$ cat src/rtl/mem_port_arbiter_if.sv
// rtl/mem_port_arbiter_if.sv - fetch, load/store and memory command signals of the port arbiter
interface mem_port_arbiter_if #(
    parameter int DATA_WIDTH = 32,
    parameter int ADDR_WIDTH = 32
);
    // Fetch requester
    logic                  i_Fetch_Req;
    logic [ADDR_WIDTH-1:0] i_Fetch_Addr;
    logic                  o_Fetch_Grant;
    logic                  o_Fetch_Valid;
    logic [DATA_WIDTH-1:0] o_Fetch_Data;

    // Load/store requester
    logic                  i_Data_Req;
    logic                  i_Data_Write_Enable;
    logic [ADDR_WIDTH-1:0] i_Data_Addr;
    logic [DATA_WIDTH-1:0] i_Data_Write_Data;
    logic                  o_Data_Grant;
    logic                  o_Data_Valid;
    logic [DATA_WIDTH-1:0] o_Data_Read_Data;

    // Unified memory
    logic                  o_Mem_Read_Enable;
    logic                  o_Mem_Write_Enable;
    logic [ADDR_WIDTH-1:0] o_Mem_Addr;
    logic [DATA_WIDTH-1:0] o_Mem_Write_Data;
    logic [DATA_WIDTH-1:0] i_Mem_Read_Data;

    // Control unit stall
    logic                  o_Busy;

    // Requesters and memory side
    modport master (
        output i_Fetch_Req, i_Fetch_Addr,
        input  o_Fetch_Grant, o_Fetch_Valid, o_Fetch_Data,
        output i_Data_Req, i_Data_Write_Enable, i_Data_Addr, i_Data_Write_Data,
        input  o_Data_Grant, o_Data_Valid, o_Data_Read_Data,
        input  o_Mem_Read_Enable, o_Mem_Write_Enable, o_Mem_Addr, o_Mem_Write_Data,
        output i_Mem_Read_Data,
        input  o_Busy
    );

    // Arbiter side
    modport slave (
        input  i_Fetch_Req, i_Fetch_Addr,
        output o_Fetch_Grant, o_Fetch_Valid, o_Fetch_Data,
        input  i_Data_Req, i_Data_Write_Enable, i_Data_Addr, i_Data_Write_Data,
        output o_Data_Grant, o_Data_Valid, o_Data_Read_Data,
        output o_Mem_Read_Enable, o_Mem_Write_Enable, o_Mem_Addr, o_Mem_Write_Data,
        input  i_Mem_Read_Data,
        output o_Busy
    );
endinterface

$ cat src/rtl/mem_port_arbiter.sv
// rtl/mem_port_arbiter.sv - fetch vs load/store arbiter for one fixed-latency memory port (optional ARB_STARVE_GUARD_EN)
module mem_port_arbiter #(
    parameter int DATA_WIDTH   = 32,
    parameter int ADDR_WIDTH   = 32,
    parameter int MEM_LATENCY  = 2,
    parameter int STARVE_LIMIT = 4
) (
    input  logic                clk,
    input  logic                reset,
    mem_port_arbiter_if.slave   bus
);

    typedef enum logic [1:0] {
        S_IDLE  = 2'd0,
        S_ISSUE = 2'd1,
        S_WAIT  = 2'd2
    } state_t;

    localparam logic [3:0] LAT_INIT    = 4'(MEM_LATENCY);
    localparam logic       OWNER_FETCH = 1'b0;
    localparam logic       OWNER_DATA  = 1'b1;

    state_t                state_q;
    state_t                state_d;

    logic                  owner_q;
    logic                  we_q;
    logic [3:0]            cnt_q;

    logic                  mem_re_q;
    logic                  mem_we_q;
    logic [ADDR_WIDTH-1:0] mem_addr_q;
    logic [DATA_WIDTH-1:0] mem_wdata_q;

    logic                  grant_fetch;
    logic                  grant_data;
    logic                  any_grant;
    logic                  wait_last;
    logic                  fetch_first;

`ifdef ARB_STARVE_GUARD_EN
    localparam logic [3:0] STARVE_MAX = 4'(STARVE_LIMIT);

    logic [3:0]            starve_q;

    // Once fetch has lost STARVE_LIMIT arbitrations in a row it takes the next one
    assign fetch_first = bus.i_Fetch_Req && (starve_q == STARVE_MAX);

    // Count consecutive data wins that left a fetch waiting
    always_ff @(posedge clk or negedge reset) begin
        if (!reset) begin
            starve_q <= 4'd0;
        end else if (grant_fetch) begin
            starve_q <= 4'd0;
        end else if (grant_data) begin
            if (!bus.i_Fetch_Req) begin
                starve_q <= 4'd0;
            end else if (starve_q != STARVE_MAX) begin
                starve_q <= starve_q + 4'd1;
            end
        end
    end
`else
    // Strict priority: the load/store belongs to the older instruction
    assign fetch_first = 1'b0;
`endif

    assign any_grant = grant_fetch | grant_data;
    assign wait_last = (state_q == S_WAIT) && (cnt_q == 4'd1);

    // Next-state and arbitration; grants are held off while reset is asserted
    always_comb begin
        state_d     = state_q;
        grant_fetch = 1'b0;
        grant_data  = 1'b0;
        case (state_q)
            S_IDLE: begin
                if (reset) begin
                    if (bus.i_Data_Req && !fetch_first) begin
                        grant_data = 1'b1;
                    end else if (bus.i_Fetch_Req) begin
                        grant_fetch = 1'b1;
                    end
                end
                if (grant_data || grant_fetch) begin
                    state_d = S_ISSUE;
                end
            end
            S_ISSUE: begin
                state_d = S_WAIT;
            end
            S_WAIT: begin
                if (cnt_q <= 4'd1) begin
                    state_d = S_IDLE;
                end
            end
            default: begin
                state_d = S_IDLE;
            end
        endcase
    end

    // State register; reset aborts any access in flight
    always_ff @(posedge clk or negedge reset) begin
        if (!reset) begin
            state_q <= S_IDLE;
        end else begin
            state_q <= state_d;
        end
    end

    // Owner, direction and latency counter for the access in flight
    always_ff @(posedge clk or negedge reset) begin
        if (!reset) begin
            owner_q <= OWNER_FETCH;
            we_q    <= 1'b0;
            cnt_q   <= 4'd0;
        end else if (any_grant) begin
            owner_q <= grant_data ? OWNER_DATA : OWNER_FETCH;
            we_q    <= grant_data && bus.i_Data_Write_Enable;
            cnt_q   <= LAT_INIT;
        end else if (state_q == S_WAIT) begin
            cnt_q   <= (cnt_q != 4'd0) ? cnt_q - 4'd1 : 4'd0;
        end
    end

    // Memory command: captured at grant, presented only during ISSUE, zero otherwise
    always_ff @(posedge clk or negedge reset) begin
        if (!reset) begin
            mem_re_q    <= 1'b0;
            mem_we_q    <= 1'b0;
            mem_addr_q  <= '0;
            mem_wdata_q <= '0;
        end else if (grant_data) begin
            mem_re_q    <= !bus.i_Data_Write_Enable;
            mem_we_q    <= bus.i_Data_Write_Enable;
            mem_addr_q  <= bus.i_Data_Addr;
            mem_wdata_q <= bus.i_Data_Write_Enable ? bus.i_Data_Write_Data : '0;
        end else if (grant_fetch) begin
            mem_re_q    <= 1'b1;
            mem_we_q    <= 1'b0;
            mem_addr_q  <= bus.i_Fetch_Addr;
            mem_wdata_q <= '0;
        end else begin
            mem_re_q    <= 1'b0;
            mem_we_q    <= 1'b0;
            mem_addr_q  <= '0;
            mem_wdata_q <= '0;
        end
    end

    assign bus.o_Fetch_Grant      = grant_fetch;
    assign bus.o_Data_Grant       = grant_data;

    assign bus.o_Fetch_Valid      = wait_last && (owner_q == OWNER_FETCH);
    assign bus.o_Data_Valid       = wait_last && (owner_q == OWNER_DATA);

    // Read data is passed straight through to the owner only in its valid cycle
    assign bus.o_Fetch_Data       = (wait_last && (owner_q == OWNER_FETCH))
                                    ? bus.i_Mem_Read_Data : '0;
    assign bus.o_Data_Read_Data   = (wait_last && (owner_q == OWNER_DATA) && !we_q)
                                    ? bus.i_Mem_Read_Data : '0;

    assign bus.o_Mem_Read_Enable  = mem_re_q;
    assign bus.o_Mem_Write_Enable = mem_we_q;
    assign bus.o_Mem_Addr         = mem_addr_q;
    assign bus.o_Mem_Write_Data   = mem_wdata_q;

    assign bus.o_Busy             = (state_q != S_IDLE);

endmodule

$ cat src/flat_wrapper.sv
// flat-port wrapper written by rule: the top's interface ports become plain ports
module mem_port_arbiter_flat 
#(
    parameter int DATA_WIDTH   = 32,
    parameter int ADDR_WIDTH   = 32,
    parameter int MEM_LATENCY  = 2,
    parameter int STARVE_LIMIT = 4
)
  (clk, reset, bus_i_Fetch_Req, bus_i_Fetch_Addr, bus_o_Fetch_Grant, bus_o_Fetch_Valid, bus_o_Fetch_Data, bus_i_Data_Req, bus_i_Data_Write_Enable, bus_i_Data_Addr, bus_i_Data_Write_Data, bus_o_Data_Grant, bus_o_Data_Valid, bus_o_Data_Read_Data, bus_o_Mem_Read_Enable, bus_o_Mem_Write_Enable, bus_o_Mem_Addr, bus_o_Mem_Write_Data, bus_i_Mem_Read_Data, bus_o_Busy);
  mem_port_arbiter_if #(.DATA_WIDTH(DATA_WIDTH), .ADDR_WIDTH(ADDR_WIDTH)) bus_i ();
  input  logic clk;
  input  logic reset;
  input wire logic [$bits(bus_i.i_Fetch_Req)-1:0] bus_i_Fetch_Req;
  input wire logic [$bits(bus_i.i_Fetch_Addr)-1:0] bus_i_Fetch_Addr;
  output wire logic [$bits(bus_i.o_Fetch_Grant)-1:0] bus_o_Fetch_Grant;
  output wire logic [$bits(bus_i.o_Fetch_Valid)-1:0] bus_o_Fetch_Valid;
  output wire logic [$bits(bus_i.o_Fetch_Data)-1:0] bus_o_Fetch_Data;
  input wire logic [$bits(bus_i.i_Data_Req)-1:0] bus_i_Data_Req;
  input wire logic [$bits(bus_i.i_Data_Write_Enable)-1:0] bus_i_Data_Write_Enable;
  input wire logic [$bits(bus_i.i_Data_Addr)-1:0] bus_i_Data_Addr;
  input wire logic [$bits(bus_i.i_Data_Write_Data)-1:0] bus_i_Data_Write_Data;
  output wire logic [$bits(bus_i.o_Data_Grant)-1:0] bus_o_Data_Grant;
  output wire logic [$bits(bus_i.o_Data_Valid)-1:0] bus_o_Data_Valid;
  output wire logic [$bits(bus_i.o_Data_Read_Data)-1:0] bus_o_Data_Read_Data;
  output wire logic [$bits(bus_i.o_Mem_Read_Enable)-1:0] bus_o_Mem_Read_Enable;
  output wire logic [$bits(bus_i.o_Mem_Write_Enable)-1:0] bus_o_Mem_Write_Enable;
  output wire logic [$bits(bus_i.o_Mem_Addr)-1:0] bus_o_Mem_Addr;
  output wire logic [$bits(bus_i.o_Mem_Write_Data)-1:0] bus_o_Mem_Write_Data;
  input wire logic [$bits(bus_i.i_Mem_Read_Data)-1:0] bus_i_Mem_Read_Data;
  output wire logic [$bits(bus_i.o_Busy)-1:0] bus_o_Busy;
  assign bus_i.i_Fetch_Req = bus_i_Fetch_Req;
  assign bus_i.i_Fetch_Addr = bus_i_Fetch_Addr;
  assign bus_o_Fetch_Grant = bus_i.o_Fetch_Grant;
  assign bus_o_Fetch_Valid = bus_i.o_Fetch_Valid;
  assign bus_o_Fetch_Data = bus_i.o_Fetch_Data;
  assign bus_i.i_Data_Req = bus_i_Data_Req;
  assign bus_i.i_Data_Write_Enable = bus_i_Data_Write_Enable;
  assign bus_i.i_Data_Addr = bus_i_Data_Addr;
  assign bus_i.i_Data_Write_Data = bus_i_Data_Write_Data;
  assign bus_o_Data_Grant = bus_i.o_Data_Grant;
  assign bus_o_Data_Valid = bus_i.o_Data_Valid;
  assign bus_o_Data_Read_Data = bus_i.o_Data_Read_Data;
  assign bus_o_Mem_Read_Enable = bus_i.o_Mem_Read_Enable;
  assign bus_o_Mem_Write_Enable = bus_i.o_Mem_Write_Enable;
  assign bus_o_Mem_Addr = bus_i.o_Mem_Addr;
  assign bus_o_Mem_Write_Data = bus_i.o_Mem_Write_Data;
  assign bus_i.i_Mem_Read_Data = bus_i_Mem_Read_Data;
  assign bus_o_Busy = bus_i.o_Busy;
  mem_port_arbiter #(.DATA_WIDTH(DATA_WIDTH), .ADDR_WIDTH(ADDR_WIDTH), .MEM_LATENCY(MEM_LATENCY), .STARVE_LIMIT(STARVE_LIMIT)) u_core (.clk(clk), .reset(reset), .bus(bus_i));
endmodule
$ cat config.mk
export PLATFORM = asap7
export DESIGN_NAME = mem_port_arbiter_flat
export DESIGN_NICKNAME = d
export VERILOG_FILES = /design/src/rtl/mem_port_arbiter_if.sv /design/src/rtl/mem_port_arbiter.sv /design/src/flat_wrapper.sv
export SDC_FILE = /design/constraint.sdc
export NUM_CORES = 1
export LEC_CHECK = 0
export BUFFER_PORTS_ARGS = -buffer_cell BUFx2_ASAP7_75t_R
export CAP_MARGIN = 20
export CORE_MARGIN = 1.2
export CORE_UTILIZATION = 44
export CORNER = BC
export CTS_CLUSTER_SIZE = 25
export DETAILED_ROUTE_END_ITERATION = 10
export PLACE_DENSITY_LB_ADDON = 0.1
export SLEW_MARGIN = 20
export SYNTH_ARGS = -nofsm -noshare
export SYNTH_HDL_FRONTEND = slang
export SYNTH_SLANG_ARGS = --single-unit
$ cat constraint.sdc
# times in ps, capacitances in fF
create_clock -name clk -period 265 [get_ports clk]
set_input_delay 53 -clock clk [delete_from_list [all_inputs] [get_ports clk]]
set_output_delay 53 -clock clk [all_outputs]
set_load 1 [all_outputs]
==> impl_metrics.yaml <==
clock_network:
  cts_root_buf: "BUFx2"
  clock_sinks: 74
  cts_made_buffers: 9
  clk_latency_ps: 48
  cts_tree: "done"
  cts_htree_levels: 3
  clk_path_buf_depth: 2
  ctsHoldBuffers: 0
  cts.clk_slew.worst_paths_ps: 31
floorplanning:
  die_y_um: 13.1
  start_util_pct: 46.1
  die-area_um2: 171
  die_w_um: 13.1
  core_area_um2: 109
  row_count: 38
  pin_count: 268
timing:
  worst_clock_skew_ps: 4.62
  max_freq_mhz: 3820
  hold_viol: 0
  setup_viol: 0
  finalMaxSlewViolations: 0
  period_needed_ps: 262
  whs_ps: 10.5
  timing.final.crit_share_pct: 98.9
  rsz0062_at_grt: "yes"
  relSlewSlack_pct: 72.2
  tightestPinTransition_ps: 88.9
  tns_ps: 0
setup_path:
  critPathArrivalTime_ps: 209
  max_stage_delay_ps: 49
  startpoint_type: "register"
  crit_fanout: 8
  crit_slowest_cell: "DFFASRHQNx1"
  crit_chain: "AND3x4 > AND5x1 > AND3x1 > BUFx2"
  worstRegToRegCells: 5
  path_class: "reg2out"
  cp.required_ps: 212
  crit_path_end_kind: "primary output"
pwr:
  power_density_nw_per_um2: 13100
  leakage_nw: 39.1
  total_power_mw: 1.02
  ir_drop_uv: 4740
cells_and_area:
  stdcell_area_um2: 77.6
  nFillCells: 546
  regArea_um2: 28.1
  multi_input_area_um2: 17.2
  drive_above_1_share_pct: 53.0
  diodes: 0
  fin_nets: 811
  synthToLayoutAreaGrowth_pct: 55.2
routing:
  vias: 4617
  drtIter0Drc: 150
  firstDrtPassIters: 4
  drt-wirelength-per-cell_um: 1.91
  drc: 0
  ant_nets: 0
  vias_per_cell: 6.08
  routed_wirelength_mm: 1.45
placement:
  portBuffers: 267
  dp_hpwl_mm: 1.12
  finalWeightedCongestion: 0.579
  post_dp_cell_area_um2: 73.1
synthesis:
  avgSynthCellArea_um2: 0.150
  synth-seq-cells: 74
  synth_cell_type_count: 28
  ys_warn_count: 1
  yosys.area.top_type: "DFFASRHQNx1"
  yosysTopAreaCellShare_pct: 56.1
  ys_top_cells_by_area: "DFFASRHQNx1 (56%), AND3x1 (9.1%), AO32x1 (7.5%)"
  yosysSeqAreaShare_pct: 56.1
  synth_area_um2: 50.0
  synthCells: 334
global_routing:
  grt_overflow: 0
  grt_max_degree: 75
  grt_pass1_wl_mm: 2.15
  grt_pass1_vias: 4488
  track_usage_pct: 9.88
run_status:
  outcome: "finished clean"
flow_run:
  maxCapViolations: 0
worst_hold_path:
  hold_path.class: "in2reg"
  hold_path_depth: 2
==> where the power goes <==
group | switching, mW | internal, mW | total, mW
combinational | 0.198 | 0.176 | 0.374
sequential | 0.0300 | 0.336 | 0.366
clock | 0.166 | 0.113 | 0.279
==> through the flow <==
step | setup slack, ps | cells | utilization (%)
after floorplan | 55.8 | 407 | -
after global placement | 25.4 | 730 | 67.3
after detailed placement | 22.4 | 730 | 67.3
after CTS | -3.85 | 754 | 70.5
after global routing | -5.73 | 759 | 71.5
final | 2.88 | 759 | 71.5
==> timing repair <==
item                                    4_1_cts  5_1_grt
pin swaps                                     4       29
gates resized for setup                       8       21
setup buffers                                 5        3
gates cloned                                  3        1
endpoints found under the setup margin       66       52
==> registers in the layout (all words and copies together), names as in the netlist <==
register and cells:
u_core.bus.o_Mem_Write_Data 32, u_core.state_q 2, u_core.owner_q 1, u_core.bus.o_Mem_Read_Enable 1, u_core.cnt_q 4, u_core.we_q 1, u_core.bus.o_Mem_Addr 32, u_core.bus.o_Mem_Write_Enable 1
==> Yosys cell counts <==
| cell type | n |
|---|---|
| DFFASRHQNx1 | 74 |
| AND3x4 | 2 |
| AOI211x1 | 1 |
| AND3x1 | 52 |
| OR5x1 | 1 |
| AND3x2 | 14 |
| AND5x1 | 1 |
| BUFx3 | 7 |
| BUFx4f | 2 |
| AO31x2 | 1 |
| AOI21x1 | 3 |
| AO32x1 | 32 |
| TIEHIx1 | 1 |
| OA21x2 | 1 |
| INVx1 | 74 |
| OR4x2 | 1 |
| OR3x4 | 1 |
| AND2x2 | 34 |
| BUFx6f | 4 |
| AO21x1 | 1 |
| OAI21x1 | 2 |
| AND4x1 | 1 |
| OR3x1 | 1 |
| OA31x2 | 1 |
| NAND2x1 | 4 |
| BUFx2 | 15 |
| INVx2 | 1 |
| AND5x2 | 2 |
==> metal layers <==
metal	GRT usage (%)	up-vias	routed length, um
M7	0	-	0
M6	0	0	0
M5	5.13	0	137
M4	7.09	148	256
M3	17.9	437	628
M2	19.1	2306	424
M1	-	1726	-
==> critical path, delay by kind of cell, from the launching register on <==
| kind | cells | cell delay [ps] |
|---|---|---|
| buffers and inverters | 1 | 14 |
| DFF | 1 | 49 |
| and+or+nand+nor | 3 | 96 |
==> layout make-up <==
| cell class | count | share of cell area (%) |
|---|---|---|
| Timing Repair Buffer | 284 | 28.0 |
| Tie cell | 74 | 4.17 |
| Clock inverter | 5 | 0.939 |
| Tap cell | 76 | 2.86 |
| Sequential cell | 74 | 36.2 |
| Clock buffer | 11 | 1.45 |
| Multi-Input combinational cell | 160 | 22.2 |
| Inverter | 75 | 4.28 |
==> kinds of logic (layout without fill, tap and decap cells) <==
group,after synthesis,count (layout),share of synthesized area [%]
compound gates,42,42,10.3
flops,74,74,56.1
other cells,1,74,0.0875
simple gates,114,118,21.9
buf+inv,103,375,11.6
==> cells in the final DEF, fill, tap and decap left out, types with 3 or more instances in the layout <==
cell type,count
BUFx2,255
DFFASRHQNx1,74
TIEHIx1,74
INVx1,73
AND3x1,52
AND2x2,34
BUFx3,33
AO32x1,32
AND3x2,13
AND5x2,5
NAND2x1,4
BUFx6f,4
AND3x4,3
AOI21x1,3
==> final timing paths <==
path | from | endpoint | slack, ps
max | u_core.cnt_q[1]$_DFFE_PN0P_ | bus_o_Data_Read_Data[20] | 3
min | bus_i_Data_Write_Data[23] | u_core.bus.o_Mem_Write_Data[23]$_DFF_PN0_ | 11
max reg2reg | u_core.state_q[1]$_DFFE_PN0P_ | u_core.bus.o_Mem_Read_Enable$_DFF_PN0_ | 72
min reg2reg | u_core.cnt_q[3]$_DFFE_PN0P_ | u_core.cnt_q[3]$_DFFE_PN0P_ | 54
max in group asynchronous | reset | u_core.bus.o_Mem_Addr[22]$_DFF_PN0_ | 179
min in group asynchronous | reset | u_core.bus.o_Mem_Write_Data[4]$_DFF_PN0_ | 21
Note: power is estimated with default switching activity, not from simulation.
